The PDK used here is IHP SG13G2 with a modified .lib file: the timing, capacitance and power values were changed, while the .lef, .gds and wire RC files are unchanged. All results below are for the modified .lib, and differ from what the original PDK gives.

$ cat src/rtl/ram_bist_sequencer.sv
// ============================================================================
// Module   : ram_bist_sequencer
// Brief    : Write/read-back BIST sequencer for one 1-cycle-latency BRAM.
//            Optional macro RAM_BIST_LFSR_PATTERN_EN selects an LFSR pattern.
// Revision : 1.0 - initial release
// ============================================================================
`default_nettype none

module ram_bist_sequencer #(
  parameter int BITWIDTH_DATA = 12,
  parameter int BITWIDTH_ADR  = 6,
  parameter int BITWIDTH_ERR  = 16
`ifdef RAM_BIST_LFSR_PATTERN_EN
  ,
  parameter logic [BITWIDTH_DATA-1:0] LFSR_TAPS = 12'h829
`endif
) (
  input  logic                     CLK_SYS,
  input  logic                     RSTN,
  input  logic                     TRGG_START,
  input  logic                     STOP,
  input  logic [BITWIDTH_DATA-1:0] SEED,
  output logic                     RAM_EN,
  output logic                     RAM_WE,
  output logic [BITWIDTH_ADR-1:0]  RAM_ADR,
  output logic [BITWIDTH_DATA-1:0] RAM_DIN,
  input  logic [BITWIDTH_DATA-1:0] RAM_DOUT,
  output logic                     BUSY,
  output logic                     DONE,
  output logic [BITWIDTH_ERR-1:0]  ERR_CNT,
  output logic [BITWIDTH_ADR-1:0]  ERR_FIRST_ADR,
  output logic                     ERR_FLAG
);

  typedef enum logic [1:0] {
    S_IDLE  = 2'd0,
    S_WRITE = 2'd1,
    S_READ  = 2'd2,
    S_DRAIN = 2'd3
  } state_t;

  localparam logic [BITWIDTH_ADR-1:0] ADR_LAST = '1;

  state_t                   state_q, state_d;
  logic [BITWIDTH_DATA-1:0] seed_q, seed_d;
  logic                     ram_en_q, ram_en_d;
  logic                     ram_we_q, ram_we_d;
  logic [BITWIDTH_ADR-1:0]  ram_adr_q, ram_adr_d;
  logic [BITWIDTH_DATA-1:0] ram_din_q, ram_din_d;
  logic                     busy_q, busy_d;
  logic                     done_q, done_d;
  logic [BITWIDTH_ERR-1:0]  err_cnt_q, err_cnt_d;
  logic [BITWIDTH_ADR-1:0]  err_first_q, err_first_d;
  logic                     err_flag_q, err_flag_d;
  logic                     chk_vld_q, chk_vld_d;
  logic [BITWIDTH_DATA-1:0] chk_exp_q, chk_exp_d;
  logic [BITWIDTH_ADR-1:0]  chk_adr_q, chk_adr_d;

  logic [BITWIDTH_ADR-1:0]  w_adr_inc;
  logic [BITWIDTH_DATA-1:0] w_pat_start;
  logic [BITWIDTH_DATA-1:0] w_pat_cur;
  logic [BITWIDTH_DATA-1:0] w_pat_next;
  logic                     w_err_hit;

  assign w_adr_inc = ram_adr_q + 1'b1;

`ifdef RAM_BIST_LFSR_PATTERN_EN
  function automatic logic [BITWIDTH_DATA-1:0] lfsr_step(input logic [BITWIDTH_DATA-1:0] s);
    return {s[BITWIDTH_DATA-2:0], ^(s & LFSR_TAPS)};
  endfunction

  // An all-zero state would lock the LFSR, so a zero seed is replaced by 1.
  function automatic logic [BITWIDTH_DATA-1:0] seed_nz(input logic [BITWIDTH_DATA-1:0] s);
    return (s == '0) ? {{(BITWIDTH_DATA-1){1'b0}}, 1'b1} : s;
  endfunction

  logic [BITWIDTH_DATA-1:0] lfsr_q;
  logic                     w_run;
  logic                     w_last;

  assign w_run  = !STOP && (state_q == S_WRITE || state_q == S_READ);
  assign w_last = (ram_adr_q == ADR_LAST);

  always_ff @(posedge CLK_SYS or negedge RSTN) begin
    if (!RSTN) begin
      lfsr_q <= '0;
    end else if (state_q == S_IDLE && TRGG_START && !STOP) begin
      lfsr_q <= seed_nz(SEED);
    end else if (w_run && w_last && state_q == S_WRITE) begin
      lfsr_q <= seed_nz(seed_q);
    end else if (w_run && !w_last) begin
      lfsr_q <= lfsr_step(lfsr_q);
    end
  end

  assign w_pat_start = seed_nz(SEED);
  assign w_pat_cur   = lfsr_q;
  assign w_pat_next  = lfsr_step(lfsr_q);
`else
  function automatic logic [BITWIDTH_DATA-1:0] adr_pattern(input logic [BITWIDTH_ADR-1:0]  a,
                                                           input logic [BITWIDTH_DATA-1:0] s);
    logic [BITWIDTH_ADR+BITWIDTH_DATA-1:0] ext;
    ext = {{BITWIDTH_DATA{1'b0}}, a};
    return ext[BITWIDTH_DATA-1:0] ^ s;
  endfunction

  assign w_pat_start = adr_pattern('0, SEED);
  assign w_pat_cur   = adr_pattern(ram_adr_q, seed_q);
  assign w_pat_next  = adr_pattern(w_adr_inc, seed_q);
`endif

  // The read issued two edges ago is returned on RAM_DOUT in this cycle.
  assign w_err_hit = (state_q == S_READ || state_q == S_DRAIN) && !STOP &&
                     chk_vld_q && (RAM_DOUT != chk_exp_q);

  always_comb begin
    state_d     = state_q;
    seed_d      = seed_q;
    ram_en_d    = 1'b0;
    ram_we_d    = 1'b0;
    ram_adr_d   = '0;
    ram_din_d   = '0;
    busy_d      = busy_q;
    done_d      = done_q;
    err_cnt_d   = err_cnt_q;
    err_first_d = err_first_q;
    err_flag_d  = err_flag_q;
    chk_vld_d   = 1'b0;
    chk_exp_d   = chk_exp_q;
    chk_adr_d   = chk_adr_q;

    case (state_q)
      S_IDLE: begin
        if (TRGG_START && !STOP) begin
          state_d     = S_WRITE;
          seed_d      = SEED;
          busy_d      = 1'b1;
          done_d      = 1'b0;
          err_cnt_d   = '0;
          err_first_d = '0;
          err_flag_d  = 1'b0;
          ram_en_d    = 1'b1;
          ram_we_d    = 1'b1;
          ram_din_d   = w_pat_start;
        end
      end
      S_WRITE: begin
        if (STOP) begin
          state_d = S_IDLE;
          busy_d  = 1'b0;
        end else begin
          ram_en_d = 1'b1;
          if (ram_adr_q == ADR_LAST) begin
            state_d = S_READ;
          end else begin
            ram_we_d  = 1'b1;
            ram_adr_d = w_adr_inc;
            ram_din_d = w_pat_next;
          end
        end
      end
      S_READ: begin
        if (STOP) begin
          state_d = S_IDLE;
          busy_d  = 1'b0;
        end else begin
          chk_vld_d = 1'b1;
          chk_exp_d = w_pat_cur;
          chk_adr_d = ram_adr_q;
          if (ram_adr_q == ADR_LAST) begin
            state_d = S_DRAIN;
          end else begin
            ram_en_d  = 1'b1;
            ram_adr_d = w_adr_inc;
          end
        end
      end
      S_DRAIN: begin
        state_d = S_IDLE;
        busy_d  = 1'b0;
        done_d  = !STOP;
      end
      default: begin
        state_d = S_IDLE;
        busy_d  = 1'b0;
      end
    endcase

    if (w_err_hit) begin
      err_flag_d = 1'b1;
      if (!err_flag_q) begin
        err_first_d = chk_adr_q;
      end
      if (err_cnt_q != '1) begin
        err_cnt_d = err_cnt_q + 1'b1;
      end
    end
  end

  always_ff @(posedge CLK_SYS or negedge RSTN) begin
    if (!RSTN) begin
      state_q     <= S_IDLE;
      seed_q      <= '0;
      ram_en_q    <= 1'b0;
      ram_we_q    <= 1'b0;
      ram_adr_q   <= '0;
      ram_din_q   <= '0;
      busy_q      <= 1'b0;
      done_q      <= 1'b0;
      err_cnt_q   <= '0;
      err_first_q <= '0;
      err_flag_q  <= 1'b0;
      chk_vld_q   <= 1'b0;
      chk_exp_q   <= '0;
      chk_adr_q   <= '0;
    end else begin
      state_q     <= state_d;
      seed_q      <= seed_d;
      ram_en_q    <= ram_en_d;
      ram_we_q    <= ram_we_d;
      ram_adr_q   <= ram_adr_d;
      ram_din_q   <= ram_din_d;
      busy_q      <= busy_d;
      done_q      <= done_d;
      err_cnt_q   <= err_cnt_d;
      err_first_q <= err_first_d;
      err_flag_q  <= err_flag_d;
      chk_vld_q   <= chk_vld_d;
      chk_exp_q   <= chk_exp_d;
      chk_adr_q   <= chk_adr_d;
    end
  end

  assign RAM_EN        = ram_en_q;
  assign RAM_WE        = ram_we_q;
  assign RAM_ADR       = ram_adr_q;
  assign RAM_DIN       = ram_din_q;
  assign BUSY          = busy_q;
  assign DONE          = done_q;
  assign ERR_CNT       = err_cnt_q;
  assign ERR_FIRST_ADR = err_first_q;
  assign ERR_FLAG      = err_flag_q;

endmodule

`default_nettype wire

$ cat config.mk
export PLATFORM = ihp-sg13g2
export DESIGN_NAME = ram_bist_sequencer
export DESIGN_NICKNAME = d
export VERILOG_FILES = /design/src/rtl/ram_bist_sequencer.sv
export SDC_FILE = /design/constraint.sdc
export NUM_CORES = 1
export LEC_CHECK = 0
export BUFFER_PORTS_ARGS = -buffer_cell sg13g2_buf_2
export CORE_MARGIN = 20
export CORE_UTILIZATION = 60
export CTS_CLUSTER_DIAMETER = 50
export DETAILED_ROUTE_END_ITERATION = 16
export LIB_FILES = /design/modified/sg13g2_stdcell_typ_1p20V_25C.lib
export PLACE_DENSITY = 0.86
export SYNTH_ARGS = -nofsm -noshare
export SYNTH_HDL_FRONTEND = slang
export SYNTH_SLANG_ARGS = --single-unit
$ cat constraint.sdc
create_clock -name CLK_SYS -period 2.4 [get_ports CLK_SYS]
set_clock_uncertainty 0.15 [all_clocks]
set_input_delay 0.36 -clock CLK_SYS [delete_from_list [all_inputs] [get_ports CLK_SYS]]
set_output_delay 0.36 -clock CLK_SYS [all_outputs]
set_load 0.005 [all_outputs]
$ cat ihp-sg13g2_excerpts/config.mk
# From ihp-sg13g2/config.mk (excerpt)
# The design's config.mk overrides what is set with ?=.
export DONT_USE_CELLS += \
sg13g2_lgcp_1 \
sg13g2_sighold \
sg13g2_slgcp_1 \
sg13g2_dfrbp_2
export IO_PLACER_V ?= Metal2
export IO_PLACER_H ?= Metal3
export MIN_ROUTING_LAYER    ?= Metal2
export MAX_ROUTING_LAYER    ?= Metal5
$ cat ihp-sg13g2_excerpts/tech.lef
# From ihp-sg13g2/lef/sg13g2_tech.lef (excerpt)
LAYER Metal2
  TYPE ROUTING ;
  DIRECTION VERTICAL ;
  PITCH 0.48 ;
  WIDTH 0.20 ;
END Metal2
LAYER Metal3
  TYPE ROUTING ;
  DIRECTION HORIZONTAL ;
  PITCH 0.42 ;
  WIDTH 0.20 ;
END Metal3
LAYER Metal4
  TYPE ROUTING ;
  DIRECTION VERTICAL ;
  PITCH 0.48 ;
  WIDTH 0.20 ;
END Metal4
LAYER Metal5
  TYPE ROUTING ;
  DIRECTION HORIZONTAL ;
  PITCH 0.42 ;
  WIDTH 0.20 ;
END Metal5
# From ihp-sg13g2/lef/sg13g2_stdcell.lef (excerpt)
SITE CoreSite
  CLASS CORE ;
  SIZE 0.48 BY 3.78 ;
END CoreSite
$ cat ihp-sg13g2_excerpts/setRC.tcl
# From ihp-sg13g2/setRC.tcl (excerpt)
# kohm/um and pF/um, for estimates until the routed wires are extracted.
set_layer_rc -layer Metal2 -resistance 2.53519E-03 -capacitance 1.69121E-04
set_layer_rc -layer Metal3 -resistance 1.54329E-03 -capacitance 1.82832E-04
set_layer_rc -layer Metal4 -resistance 6.31424E-04 -capacitance 1.66454E-04
set_layer_rc -layer Metal5 -resistance 6.84051E-04 -capacitance 8.57431E-05
set_wire_rc -signal -resistance 2.07259E-03 -capacitance 1.73072E-04
set_wire_rc -clock -resistance 2.48603E-03 -capacitance 1.44812E-04
$ cat ihp-sg13g2_excerpts/modified/cells.lib
/* modified .lib (not the original values) */
/* An excerpt, not the whole library; the values are the modified ones that the flow read. It holds,
   for a selection of cell families, the type with the most instances after synthesis of run 1. It
   also covers part of the worst setup path after layout of run 1. Some of that path's arcs have
   their delay table, with only the index points near the path's slews and loads. Where several
   tables fit an arc's edges, the slowest sets its delay; tables that set no delay on this path are
   left out. The other tables are samples, cut to their first index points. Everything else is left
   out. */
/* /design/modified/sg13g2_stdcell_typ_1p20V_25C.lib (modified) */
library (sg13g2_stdcell_typ_1p20V_25C) {
  delay_model : table_lookup;
  capacitive_load_unit (1,pf);
  leakage_power_unit : "1pW";
  time_unit : "1ns";
  voltage_unit : "1V";
  nom_voltage : 1.2;
  power_lut_template (POWER_7x7ds1) {
    variable_1 : input_transition_time;
    variable_2 : total_output_net_capacitance;
  }
  lu_table_template (TIMING_DELAY_7x7ds1) {
    variable_1 : input_net_transition;
    variable_2 : total_output_net_capacitance;
  }
  power_lut_template (passive_POWER_7x1ds1) {
    variable_1 : input_transition_time;
  }
  cell (sg13g2_a21oi_1) {
    area : 9.072;
    cell_leakage_power : 131.649;
    pin (Y) {
      direction : "output";
      function : "!((A1*A2)+B1)";
      max_capacitance : 0.3;
    }
    pin (A1) {
      direction : "input";
      capacitance : 0.00328517;
    }
    pin (A2) {
      direction : "input";
      capacitance : 0.00332394;
    }
    pin (B1) {
      direction : "input";
      capacitance : 0.00313734;
    }
  }
  cell (sg13g2_a221oi_1) {
    area : 14.5152;
    pin (Y) {
      direction : "output";
      function : "!((A1*A2)+(B1*B2)+C1)";
      max_capacitance : 0.3;
      timing () {
        related_pin : "B2";
        timing_sense : negative_unate;
        timing_type : combinational;
        when : "(A1 * !A2 * B1 * !C1)";
        cell_rise (TIMING_DELAY_7x7ds1) {
          index_1 ("0.0186, 0.0966, 0.174");
          index_2 ("0.001, 0.0234");
          values ( \
            "0.0901622, 0.257796", \
            "0.114464, 0.283576", \
            "0.132291, 0.306046" \
          );
        }
      }
    }
    pin (A1) {
      direction : "input";
      capacitance : 0.00323354;
    }
    pin (A2) {
      direction : "input";
      capacitance : 0.00327269;
    }
    pin (B1) {
      direction : "input";
      capacitance : 0.00318774;
    }
    pin (B2) {
      direction : "input";
      capacitance : 0.00329244;
    }
    pin (C1) {
      direction : "input";
      capacitance : 0.00311293;
    }
  }
  cell (sg13g2_and2_1) {
    area : 9.072;
    cell_leakage_power : 77.0616;
    pin (X) {
      direction : "output";
      function : "(A*B)";
      max_capacitance : 0.3;
      timing () {
        related_pin : "A";
        timing_sense : positive_unate;
        timing_type : combinational;
        cell_rise (TIMING_DELAY_7x7ds1) {
          index_1 ("0.0186, 0.0966, 0.174");
          index_2 ("0.001, 0.0234");
          values ( \
            "0.051712, 0.105364", \
            "0.07682, 0.131231", \
            "0.0932966, 0.148352" \
          );
        }
      }
    }
    pin (A) {
      direction : "input";
      capacitance : 0.00269511;
    }
    pin (B) {
      direction : "input";
      capacitance : 0.00268829;
    }
  }
  cell (sg13g2_buf_1) {
    area : 7.2576;
    cell_leakage_power : 99.2853;
    pin (X) {
      direction : "output";
      function : "A";
      max_capacitance : 0.3;
      timing () {
        related_pin : "A";
        timing_sense : positive_unate;
        timing_type : combinational;
        cell_rise (TIMING_DELAY_7x7ds1) {
          index_1 ("0.0186, 0.0966, 0.174, 0.3294");
          index_2 ("0.001, 0.0234, 0.039, 0.0648");
          values ( \
            "0.0323056, 0.0749548, 0.103279, 0.150032", \
            "0.0539333, 0.0969982, 0.125369, 0.172048", \
            "0.0674622, 0.111006, 0.139323, 0.186081", \
            "0.0863902, 0.131758, 0.160021, 0.206568" \
          );
        }
      }
    }
    pin (A) {
      direction : "input";
      capacitance : 0.00244446;
    }
  }
  cell (sg13g2_dfrbpq_1) {
    area : 48.9888;
    cell_leakage_power : 393.097;
    pin (Q) {
      direction : "output";
      function : "IQ";
      max_capacitance : 0.3;
      timing () {
        related_pin : "CLK";
        timing_sense : non_unate;
        timing_type : rising_edge;
        cell_rise (TIMING_DELAY_7x7ds1) {
          index_1 ("0.0186, 0.0966");
          index_2 ("0.001, 0.0234");
          values ( \
            "0.151623, 0.214909", \
            "0.188067, 0.251911" \
          );
        }
      }
    }
    pin (CLK) {
      direction : "input";
      capacitance : 0.00274198;
      internal_power () {
        rise_power (passive_POWER_7x1ds1) {
          index_1 ("0.0186, 0.0966");
          values ( \
            "0.00684902, 0.00660951" \
          );
        }
      }
    }
    pin (D) {
      direction : "input";
      capacitance : 0.00140542;
    }
    pin (RESET_B) {
      direction : "input";
      capacitance : 0.00503579;
    }
    ff (IQ,IQN) {
      clear : "RESET_B'";
      clocked_on : "CLK";
      next_state : "D";
    }
  }
  cell (sg13g2_inv_1) {
    area : 5.4432;
    cell_leakage_power : 68.6735;
    pin (Y) {
      direction : "output";
      function : "!(A)";
      max_capacitance : 0.3;
      timing () {
        related_pin : "A";
        timing_sense : negative_unate;
        timing_type : combinational;
        cell_rise (TIMING_DELAY_7x7ds1) {
          index_1 ("0.0186, 0.0966, 0.174");
          index_2 ("0.001, 0.0234, 0.039");
          values ( \
            "0.013984, 0.0577299, 0.0871332", \
            "0.0270867, 0.0866177, 0.117193", \
            "0.0336323, 0.1095, 0.143641" \
          );
        }
      }
    }
    pin (A) {
      direction : "input";
      capacitance : 0.00349829;
    }
  }
  cell (sg13g2_mux2_1) {
    area : 18.144;
    cell_leakage_power : 160.12;
    pin (X) {
      direction : "output";
      function : "(!S*A0)+(S*A1)";
      max_capacitance : 0.3;
      timing () {
        related_pin : "A0";
        timing_sense : positive_unate;
        timing_type : combinational;
        cell_rise (TIMING_DELAY_7x7ds1) {
          index_1 ("0.0186, 0.0966, 0.174");
          index_2 ("0.001, 0.0234");
          values ( \
            "0.0629876, 0.119291", \
            "0.0913016, 0.14787", \
            "0.110569, 0.16785" \
          );
        }
      }
      internal_power () {
        related_pin : "S";
        rise_power (POWER_7x7ds1) {
          index_1 ("0.0186, 0.0966");
          index_2 ("0.001, 0.0234, 0.039");
          values ( \
            "0.00608144, 0.00633644, 0.00635486", \
            "0.00602024, 0.00626231, 0.00630144" \
          );
        }
      }
    }
    pin (A0) {
      direction : "input";
      capacitance : 0.00333666;
    }
    pin (A1) {
      direction : "input";
      capacitance : 0.00346153;
    }
    pin (S) {
      direction : "input";
      capacitance : 0.00606037;
    }
  }
  cell (sg13g2_nand3_1) {
    area : 9.072;
    cell_leakage_power : 73.2352;
    pin (Y) {
      direction : "output";
      function : "!(A*B*C)";
      max_capacitance : 0.3;
    }
    pin (A) {
      direction : "input";
      capacitance : 0.00276458;
    }
    pin (B) {
      direction : "input";
      capacitance : 0.00288911;
    }
    pin (C) {
      direction : "input";
      capacitance : 0.00286;
    }
  }
  cell (sg13g2_nand4_1) {
    area : 10.8864;
    pin (Y) {
      direction : "output";
      function : "!(A*B*C*D)";
      max_capacitance : 0.3;
      timing () {
        related_pin : "B";
        timing_sense : negative_unate;
        timing_type : combinational;
        cell_fall (TIMING_DELAY_7x7ds1) {
          index_1 ("0.0186, 0.0966");
          index_2 ("0.001, 0.0234");
          values ( \
            "0.0420217, 0.147027", \
            "0.0572917, 0.165923" \
          );
        }
      }
    }
    pin (A) {
      direction : "input";
      capacitance : 0.00275619;
    }
    pin (B) {
      direction : "input";
      capacitance : 0.00288993;
    }
    pin (C) {
      direction : "input";
      capacitance : 0.00290791;
    }
    pin (D) {
      direction : "input";
      capacitance : 0.00287937;
    }
  }
  cell (sg13g2_nor2_1) {
    area : 7.2576;
    cell_leakage_power : 53.071;
    pin (Y) {
      direction : "output";
      function : "!(A+B)";
      max_capacitance : 0.3;
      timing () {
        related_pin : "A";
        timing_sense : negative_unate;
        timing_type : combinational;
        cell_fall (TIMING_DELAY_7x7ds1) {
          index_1 ("0.0186, 0.0966, 0.174");
          index_2 ("0.001, 0.0234");
          values ( \
            "0.0148367, 0.0452291", \
            "0.0303477, 0.0727157", \
            "0.0392426, 0.0936006" \
          );
        }
      }
    }
    pin (A) {
      direction : "input";
      capacitance : 0.0040441;
    }
    pin (B) {
      direction : "input";
      capacitance : 0.00388235;
    }
  }
  cell (sg13g2_o21ai_1) {
    area : 9.072;
    cell_leakage_power : 77.2504;
    pin (Y) {
      direction : "output";
      function : "!((A1+A2)*B1)";
      max_capacitance : 0.3;
      timing () {
        related_pin : "A1";
        timing_sense : negative_unate;
        timing_type : combinational;
        cell_rise (TIMING_DELAY_7x7ds1) {
          index_1 ("0.0186, 0.0966, 0.174");
          index_2 ("0.001, 0.0234, 0.039");
          values ( \
            "0.0541416, 0.181138, 0.268097", \
            "0.0772321, 0.207386, 0.294574", \
            "0.092246, 0.22985, 0.317357" \
          );
        }
      }
    }
    pin (A1) {
      direction : "input";
      capacitance : 0.00414701;
    }
    pin (A2) {
      direction : "input";
      capacitance : 0.00410894;
    }
    pin (B1) {
      direction : "input";
      capacitance : 0.00394784;
    }
  }
  cell (sg13g2_or3_1) {
    area : 12.7008;
    cell_leakage_power : 134.115;
    pin (X) {
      direction : "output";
      function : "(A+B+C)";
      max_capacitance : 0.3;
      timing () {
        related_pin : "A";
        timing_sense : positive_unate;
        timing_type : combinational;
        cell_rise (TIMING_DELAY_7x7ds1) {
          index_1 ("0.0186, 0.0966, 0.174");
          index_2 ("0.001, 0.0234, 0.039");
          values ( \
            "0.0406705, 0.0832841, 0.110821", \
            "0.0664285, 0.109291, 0.136803", \
            "0.0839406, 0.127491, 0.154979" \
          );
        }
      }
    }
    pin (A) {
      direction : "input";
      capacitance : 0.00228292;
    }
    pin (B) {
      direction : "input";
      capacitance : 0.00222431;
    }
    pin (C) {
      direction : "input";
      capacitance : 0.00211471;
    }
  }
  cell (sg13g2_xnor2_1) {
    area : 14.5152;
    cell_leakage_power : 210.348;
    pin (Y) {
      direction : "output";
      function : "!(A^B)";
      max_capacitance : 0.3;
      timing () {
        related_pin : "B";
        timing_sense : positive_unate;
        timing_type : combinational;
        when : "A";
        cell_rise (TIMING_DELAY_7x7ds1) {
          index_1 ("0.0186, 0.0966, 0.174");
          index_2 ("0.001, 0.0234");
          values ( \
            "0.0578611, 0.114662", \
            "0.0852814, 0.143363", \
            "0.103427, 0.162268" \
          );
        }
      }
      internal_power () {
        related_pin : "B";
        rise_power (POWER_7x7ds1) {
          index_1 ("0.0186, 0.0966");
          index_2 ("0.001, 0.0234, 0.039");
          values ( \
            "0.00787511, 0.00784238, 0.00766372", \
            "0.0075413, 0.00769737, 0.00765944" \
          );
        }
      }
    }
    pin (A) {
      direction : "input";
      capacitance : 0.00680237;
    }
    pin (B) {
      direction : "input";
      capacitance : 0.00615686;
    }
  }
}
Results with the modified .lib:
== Cells and area after synthesis of run 1, for the excerpt's cell types ==
{| class="wikitable"
|+ Instances and area
! library cell !! number !! area (sq um)
|-
| dfrbpq_1 || 78 || 3821.1
|-
| mux2_1 || 27 || 489.9
|-
| o21ai_1 || 24 || 217.7
|-
| xnor2_1 || 22 || 319.3
|-
| nor2_1 || 22 || 159.7
|-
| nand3_1 || 21 || 190.5
|-
| inv_1 || 20 || 108.9
|-
| nand4_1 || 19 || 206.8
|-
| a21oi_1 || 13 || 117.9
|-
| and2_1 || 12 || 108.9
|-
| buf_1 || 11 || 79.8
|-
| a221oi_1 || 6 || 87.1
|-
| or3_1 || 2 || 25.4
|-
| types not in the excerpt (16) || 78 || 870.6
|-
| total || 355 || 6803.7
|}

== Cell delays on the worst setup path of the routed design of run 1 ==
Extracted parasitics: loads include the wires, and delays are computed at the effective capacitance, not at the whole load.

* Path type: register to register
* Launch clock arrival: 0.2090 ns

{| class="wikitable"
|+ Arc by arc
! library cell !! arc !! transitions !! wire delay to the input (ns) !! input slew (ns) !! fanout !! load (pF) !! cell delay (ns) !! arrival at the output (ns)
|-
| dfrbpq_1 || CLK -> Q || rise -> rise || 0.0000 || 0.0199 || 2 || 0.0182 || 0.2008 || 0.4098
|-
| xnor2_1 || B -> Y || rise -> rise || 0.0002 || 0.0792 || 1 || 0.0055 || 0.0907 || 0.5007
|-
| nand4_1 || B -> Y || rise -> fall || 0.0001 || 0.0692 || 2 || 0.0121 || 0.1049 || 0.6056
|-
| nor3_2 || A -> Y || fall -> rise || 0.0001 || 0.0967 || 6 || 0.0415 || 0.1629 || 0.7686
|-
| buf_1 || A -> X || rise -> rise || 0.0018 || 0.1708 || 6 || 0.0264 || 0.1157 || 0.8861
|-
| buf_1 || A -> X || rise -> rise || 0.0000 || 0.0742 || 5 || 0.0251 || 0.0935 || 0.9796
|-
| nor2_1 || A -> Y || rise -> fall || 0.0002 || 0.0705 || 4 || 0.0188 || 0.0555 || 1.0353
|-
| a221oi_1 || B2 -> Y || fall -> rise || 0.0002 || 0.0505 || 1 || 0.0036 || 0.1195 || 1.1550
|}

* Arrival: 1.1551 ns
* Required time: 2.3250 ns
* Setup slack: 1.1699 ns

Results with the modified .lib:
==> out/qor.csv, run 1 <==
stage,metric,value,unit
global_route,vias in the first global route,3027,
layout,NumNets Final,487,
pwr,Leak,169.0,nW
clocking,CTS resizes,0,
synth,top post-synthesis cells by count,"dfrbpq_1, mux2_1, o21ai_1, nor2_1, xnor2_1",
synth,post-synth cell types,29,
sta,Final Hold Vio Count,0,
flow_run,max-cap viol count,0,
synth,"area leader, netlist",dfrbpq_1,
sta,Final WS setup,1.170,ns
clocking,post-CTS setup buffer count,0,
sta,Max Slew Vio Count,0,
worst_setup_path,Critical Path RT,2.32,ns
drt,TritonRoute pass-1 iters,4,
worst_setup_path,Worst Path Max Fanout,6,
pwr,peak supply drop,2.801,mV
clocking,TritonCTS clock tree,done,
layout,Area Growth Syn to Fin,16.11,%
global_route,largest net degree at the start of global routing,17,
floorplan,Core Area,10830,um2
synth,Post-Syn Instances,355,
floorplan,Die Height,146.5,um
sta,fin crit share,0.5125,
placement,Placer Congestion,0.5113,
floorplan,Site Rows,27,
drt,DR vias,3017,
worst_setup_path,most frequent CP cell,buf_1,
status,status,finished with violations,
sta,Fin Setup TNS,0,ns
layout,Ant. Diodes,0,
pwr,Overall Power,1.955,mW
clocking,root buffer cell,buf_4,
clocking,Clock Path Buffers,2,
sta,Worst-Margin Slew,0.2955,ns
worst_hold_path,Hold WC Path Type,flip-flop to flip-flop,
worst_setup_path,crit path DAT,1.16,ns
sta,Slew HR,0.8822,
global_route,initial antenna violation count,0,
placement,dpl ws,0.9996,ns
synth,Post-Syn Nets,383,
synth,Area contributors post-synth,"dfrbpq_1, mux2_1, xnor2_1, o21ai_1, nand4_1",
placement,IO buf count,72,
placement,estimated wirelength of the detail-placed design,9892,um
drt,drt drc,0,
floorplan,die area,21460,um2
global_route,first-pass GRT wire length,20180,um
synth,"Top FF cell, synth",dfrbpq_1,
layout,layout cell share with drive strength beyond 1,0.2092,
layout,"Core Util, Final",0.7297,
synth,#FFs+latches synth,78,
pwr,PwrDens,247.5,nW/um2
worst_setup_path,CP endpoint kind,flip-flop,
worst_setup_path,Crit Path Category,flip-flop to flip-flop,
sta,minimum clock period,1.230,ns
clocking,# H-tree levels,4,
worst_setup_path,Startpoint Class,flip-flop,
worst_setup_path,CP max stage delay,0.20,ns
sta,max frequency,0.8129,GHz
floorplan,Chip Width,146.5,um
floorplan,Initial Utilization,0.6285,
drt,post-route ant nets,0,
drt,Via density,6.573,
synth,Synth top area share,0.5616,
clocking,# hold bufs at CTS,0,
synth,Post-Syn Area,6804,um2
sta,Setup-failing EPs final,0,
synth,yosys warns,1,
clocking,Clock Sinks,78,
drt,Routed WL per cell,28.13,um
status,failing checks,max-fanout violations,
synth,most frequent cell after synthesis,dfrbpq_1,
global_route,Total Routing Usage GR,0.08395,
clocking,CTS Buf Count,17,
worst_setup_path,critical-path cell list,xnor2_1 -> nand4_1 -> nor3_2 -> buf_1 -> buf_1 -> nor2_1 -> a221oi_1,
sta,max-fanout violation count,1,
synth,"Seq/Total Area, Yosys",0.5616,
synth,syn_area_per_cell,19.17,um2
layout,number of fill cells,464,
clocking,Skew-Pair Late Insertion Delay,0.21,ns
worst_setup_path,"Slowest-stage cell, CP",dfrbpq_1,
clocking,"Reg clk slew, reported paths",0.02,ns
drt,DRT iter0 DRCs,252,
drt,Routed WL,12910,um
floorplan,Tap Count,0,
global_route,gr ovfl total,0,
sta,RSZ-0062 raised after global routing,no,
floorplan,IO Count,73,
## cell type report
type / count / area, um2 / area share
repair buffers: 105 / 892.7 / 0.1130
inverters: 21 / 116.1 / 0.01470
multi-input cells: 236 / 2660 / 0.3367
flip-flops and latches: 78 / 3821 / 0.4837
clock buffers: 19 / 410.1 / 0.05191
## final timing paths
path,startpoint,endpoint,slack (ns),depth (start not counted)
setup / recovery,chk_exp_q[4],ERR_CNT[11],1.17,7
hold reg to reg,chk_exp_q[2],chk_exp_q[2],0.13,2
setup reg to reg,chk_exp_q[4],ERR_CNT[11],1.17,7
max in group asynchronous,RSTN,RAM_DIN[6],1.46,4
min in group asynchronous,RSTN,ERR_FIRST_ADR[5],0.17,1
hold / removal,chk_exp_q[2],chk_exp_q[2],0.13,2
## worst max-delay path, delay by kind of cell, from the launching register on
kind                      cells  cell delay (ns)
xor gates and xnor gates      1             0.09
buffers and inverters         2             0.21
AOI/OAI and AO/OA             1             0.12
DFF                           1             0.20
and+or+nand+nor               3             0.32
## where the power goes
group	internal, mW	switching (mW)	total, mW
registers	1.14	0.0291	1.17
logic	0.0530	0.0822	0.135
clock network	0.328	0.326	0.655
total	1.52	0.438	1.96
## flip-flops by register name (all words and copies together) (netlist names), 2 cells and up
signal         flops
RAM_ADR            6
ERR_CNT           16
chk_adr_q          6
seed_q            12
chk_exp_q         12
RAM_DIN           12
state_q            2
ERR_FIRST_ADR      6
## cells by family after synthesis
logic type / after synthesis / synth area share
muxes: 27 / 0.07200
xor gates and xnor gates: 29 / 0.06187
DFF: 78 / 0.5616
AOI/OAI and AO/OA: 53 / 0.07890
buffers and inverters: 41 / 0.04747
and+or+nand+nor: 127 / 0.1781
## metal layers
| metal | GRT usage | routed length [um] | up-vias | part of all wire |
|---|---|---|---|---|
| Metal4 | 0.001078 | 410 | 0 | 0.032 |
| Metal3 | 0.1214 | 5381 | 89 | 0.42 |
| Metal1 | - | - | 1514 | - |
| Metal5 | 0 | 0 | - | 0 |
| Metal2 | 0.2267 | 7120 | 1414 | 0.55 |
## stage by stage
stage          hold WS [ns]  cell area, um2  instances
2_1_floorplan        0.1054            6804        355
3_3_place_gp         0.1196            7490        440
3_5_place_dp         0.1286            7490        440
4_1_cts              0.1261            7900        459
5_1_grt              0.1190            7900        459
6_report             0.1293            7900        459
## placed cells by master, fill, tap and decap left out
cell type	n
nand4_1	19
buf_2	74
a21o_1	3
nor2_1	22
inv_1	20
nand3_1	21
nand3b_1	5
a22oi_1	7
mux2_1	27
and3_1	6
and2_1	12
or3_1	2
nand2b_1	5
buf_4	1
buf_8	16
nor3_2	4
and4_1	3
inv_2	1
or4_1	1
a21oi_1	13
nor2b_1	2
nor3_1	7
dfrbpq_1	78
o21ai_1	24
buf_1	33
nand2_1	18
xnor2_1	22
xor2_1	7
a221oi_1	6
No activity file was read; power rests on OpenSTA's default activity.
==> inputs of run 2 (changes only) <==
Settings changed: ABC_AREA set to 1, CORE_UTILIZATION 60 to 56, PLACE_DENSITY 0.86 to 0.81.
Clock period 2.4 ns to 1.2 ns, I/O delays scaled along.
Results with the modified .lib:
==> out/qor.csv, run 2 <==
stage,metric,value,unit,change
layout,number of fill cells,548,,was 464
clocking,"Reg clk slew, reported paths",0.02,ns,about the same
drt,Routed WL per cell,22.71,um,was 28.13 um
layout,NumNets Final,582,,was 487
synth,Post-Syn Area,6715,um2,was 6804 um2
synth,syn_area_per_cell,15.73,um2,was 19.17 um2
synth,yosys warns,1,,unchanged
worst_setup_path,crit path DAT,1.03,ns,was 1.16 ns
floorplan,Core Area,11530,um2,"was 10,830 um2"
worst_setup_path,Critical Path RT,1.13,ns,was 2.32 ns
drt,DRT iter0 DRCs,212,,was 252
worst_setup_path,critical-path cell list,dlygate4sd3_1 -> buf_2 -> nor2b_1 -> nand2_1 -> inv_1 -> buf_1 -> nand2_1 -> o21ai_1,,was xnor2_1 -> nand4_1 -> nor3_2 -> buf_1 -> buf_1 -> nor2_1 -> a221oi_1
clocking,# H-tree levels,4,,unchanged
layout,Area Growth Syn to Fin,21.26,%,was 16.11%
flow_run,max-cap viol count,0,,unchanged
worst_setup_path,Worst Setup SP,STOP,,was chk_exp_q[4]
pwr,Leak,187.7,nW,was 169.0 nW
drt,DR vias,3079,,"was 3,017"
global_route,Total Routing Usage GR,0.08052,,was 0.08395
clocking,Clock Sinks,78,,unchanged
drt,Via density,5.558,,was 6.573
sta,Fin Setup TNS,0,ns,unchanged
global_route,first-pass GRT wire length,19890,um,"was 20,180 um"
sta,Slew HR,0.9171,,was 0.8822
floorplan,Site Rows,28,,was 27
floorplan,Chip Width,149.5,um,was 146.5 um
worst_setup_path,Crit Path Category,input pin to flip-flop,,was flip-flop to flip-flop
placement,DP Area,7504,um2,was 7490 um2
synth,Synth top area share,0.5690,,was 0.5616
synth,Post-Syn Instances,427,,was 355
clocking,TritonCTS clock tree,done,,unchanged
synth,post-synth cell types,27,,was 29
synth,most frequent cell after synthesis,nand2_1,,was dfrbpq_1
sta,RSZ-0062 raised after global routing,no,,unchanged
layout,design area,8143,um2,was 7900 um2
worst_setup_path,CP max stage delay,0.23,ns,was 0.20 ns
global_route,gr ovfl total,0,,unchanged
sta,max frequency,0.9115,GHz,
floorplan,IO Count,73,,unchanged
drt,Routed WL,12580,um,"was 12,910 um"
layout,layout cell share with drive strength beyond 1,0.2058,,was 0.2092
floorplan,Die Height,149.5,um,was 146.5 um
clocking,CTS Buf Count,17,,unchanged
worst_setup_path,most frequent CP cell,nand2_1,,was buf_1
synth,"area leader, netlist",dfrbpq_1,,unchanged
drt,drt drc,0,,unchanged
sta,Max Slew Vio Count,0,,unchanged
clocking,Skew-Pair Late Insertion Delay,0.21,ns,about the same
worst_setup_path,Startpoint Class,input pin,,was flip-flop
pwr,peak supply drop,7.226,mV,was 2.801 mV
layout,max reg flops,16,,unchanged
layout,"most common cell after layout, fill and taps aside",nand2_1,,was dfrbpq_1
synth,"Seq/Total Area, Yosys",0.5690,,was 0.5616
placement,IO buf count,72,,unchanged
status,failing checks,max-fanout violations,,unchanged
clocking,post-CTS setup buffer count,0,,unchanged
clocking,root buffer cell,buf_4,,unchanged
sta,fin crit share,0.9142,,
synth,"Top FF cell, synth",dfrbpq_1,,unchanged
synth,Area contributors post-synth,"dfrbpq_1, nand2_1, o21ai_1, inv_1, nand3_1",,"was dfrbpq_1, mux2_1, xnor2_1, o21ai_1, nand4_1"
synth,Post-Syn Nets,455,,was 383
drt,TritonRoute pass-1 iters,4,,unchanged
worst_setup_path,"Largest delay share family, worst path",buffers and inverters,,was simple AND/OR/NAND/NOR gates
synth,top post-synthesis cells by count,"nand2_1, dfrbpq_1, inv_1, o21ai_1, nor2_1",,"was dfrbpq_1, mux2_1, o21ai_1, nor2_1, xnor2_1"
worst_setup_path,Worst Path Max Fanout,8,,was 6
pwr,PwrDens,581.4,nW/um2,was 247.5 nW/um2
floorplan,Initial Utilization,0.5823,,was 0.6285
status,status,finished with violations,,unchanged
sta,Setup-failing EPs final,0,,unchanged
sta,minimum clock period,1.097,ns,
placement,Placer Congestion,0.5275,,was 0.5113
drt,post-route ant nets,0,,unchanged
layout,Ant. Diodes,0,,unchanged
worst_setup_path,Buf/Inv on CP,4,,was 2
worst_setup_path,CP endpoint kind,flip-flop,,unchanged
sta,Final Hold Vio Count,0,,unchanged
sta,max-fanout violation count,1,,unchanged
worst_hold_path,hold wc startpoint,TRGG_START,,was chk_exp_q[2]
clocking,Clock Path Buffers,2,,unchanged
worst_setup_path,"Slowest-stage cell, CP",dlygate4sd3_1,,was dfrbpq_1
global_route,largest net degree at the start of global routing,17,,unchanged
floorplan,Tap Count,0,,unchanged
synth,#FFs+latches synth,78,,unchanged
worst_hold_path,Hold WC Path Type,input pin to flip-flop,,was flip-flop to flip-flop
sta,Worst-Margin Slew,0.2080,ns,was 0.2955 ns
layout,"commonest non-fill, non-tap cells in the layout","nand2_1, buf_2, dfrbpq_1, inv_1, o21ai_1",,"was dfrbpq_1, buf_2, buf_1, mux2_1, o21ai_1"
worst_setup_path,worst reg2reg startpoint,state_q[0],,was chk_exp_q[4]
global_route,initial antenna violation count,0,,unchanged
placement,estimated wirelength of the detail-placed design,10030,um,was 9892 um
global_route,vias in the first global route,3159,,"was 3,027"
floorplan,die area,22350,um2,"was 21,460 um2"
## run 2: changes by cell type after synthesis, moves of 12 or more
cell,previous run,this run
nand2b_1,5,18
nand4_1,19,4
xnor2_1,22,5
nand2_1,18,121
and2_1,12,0
mux2_1,27,1
inv_1,20,51
## run 2: logic make-up after synthesis
group	count (synthesis)	share of synthesized area
XOR/XNOR	11	0.02378
buffers and inverters	66	0.06269
multiplexers	1	0.002702
flip-flops	78	0.5690
AO/OA/AOI/OAI	47	0.06458
AND/OR/NAND/NOR	224	0.2772
## run 2: tightest hold or removal path, stage by stage
cell and delay [ns]:
buf_2 0.04, nor2b_1 0.04, nand2b_1 0.06, nand3_1 0.03
nand2_1 0.02
## run 2: worst paths after layout
check,end,slack [ns],cells after the start
min,state_q[0],0.04,5
min reg2reg,ERR_FIRST_ADR[2],0.09,2
max reg2reg,seed_q[6],0.13,6
max,seed_q[6],0.10,8
min in group asynchronous,chk_exp_q[2],0.23,2
max in group asynchronous,RAM_ADR[3],0.36,4
## run 2: layout make-up
type                    count  area (um2)  area share
repair buffers            121        1147      0.1408
multi-input cells         283        2473      0.3037
flip-flops and latches     78        3821      0.4693
inverters                  53       292.1     0.03587
clock buffers              19       410.1     0.05036
## run 2: metal layers
metal,track usage,vias to the layer above,wire (um)
Metal1,-,1658,-
Metal2,0.2123,1343,6906
Metal3,0.1208,78,5403
Metal4,0,0,274
Metal5,0,-,0
## run 2: timing repair
action	4_1_cts	5_1_grt
hold endpoints to repair	27	0
gates resized for setup	0	0
hold buffers	14	0
## run 2: where the power goes
part,internal [mW],total [mW],switching [mW]
Combinational,0.285,0.754,0.469
Clock,0.657,1.31,0.654
Sequential,2.52,2.67,0.152
Total,3.46,4.73,1.27
## run 2: per-stage QoR
step / cells / setup slack, ns / power (mW) / util / hold slack [ns]
after floorplan: 427 / 0.2948 / 3.095 / - / 0.07969
after global placement: 521 / 0.1577 / 3.374 / 0.6507 / 0.08398
after detailed placement: 521 / 0.1133 / 3.412 / 0.6507 / 0.08618
after CTS: 554 / 0.1260 / 4.762 / 0.7061 / 0.02687
after global routing: 554 / 0.06567 / 4.977 / 0.7061 / 0.04548
final: 554 / 0.1029 / 4.735 / 0.7061 / 0.03867
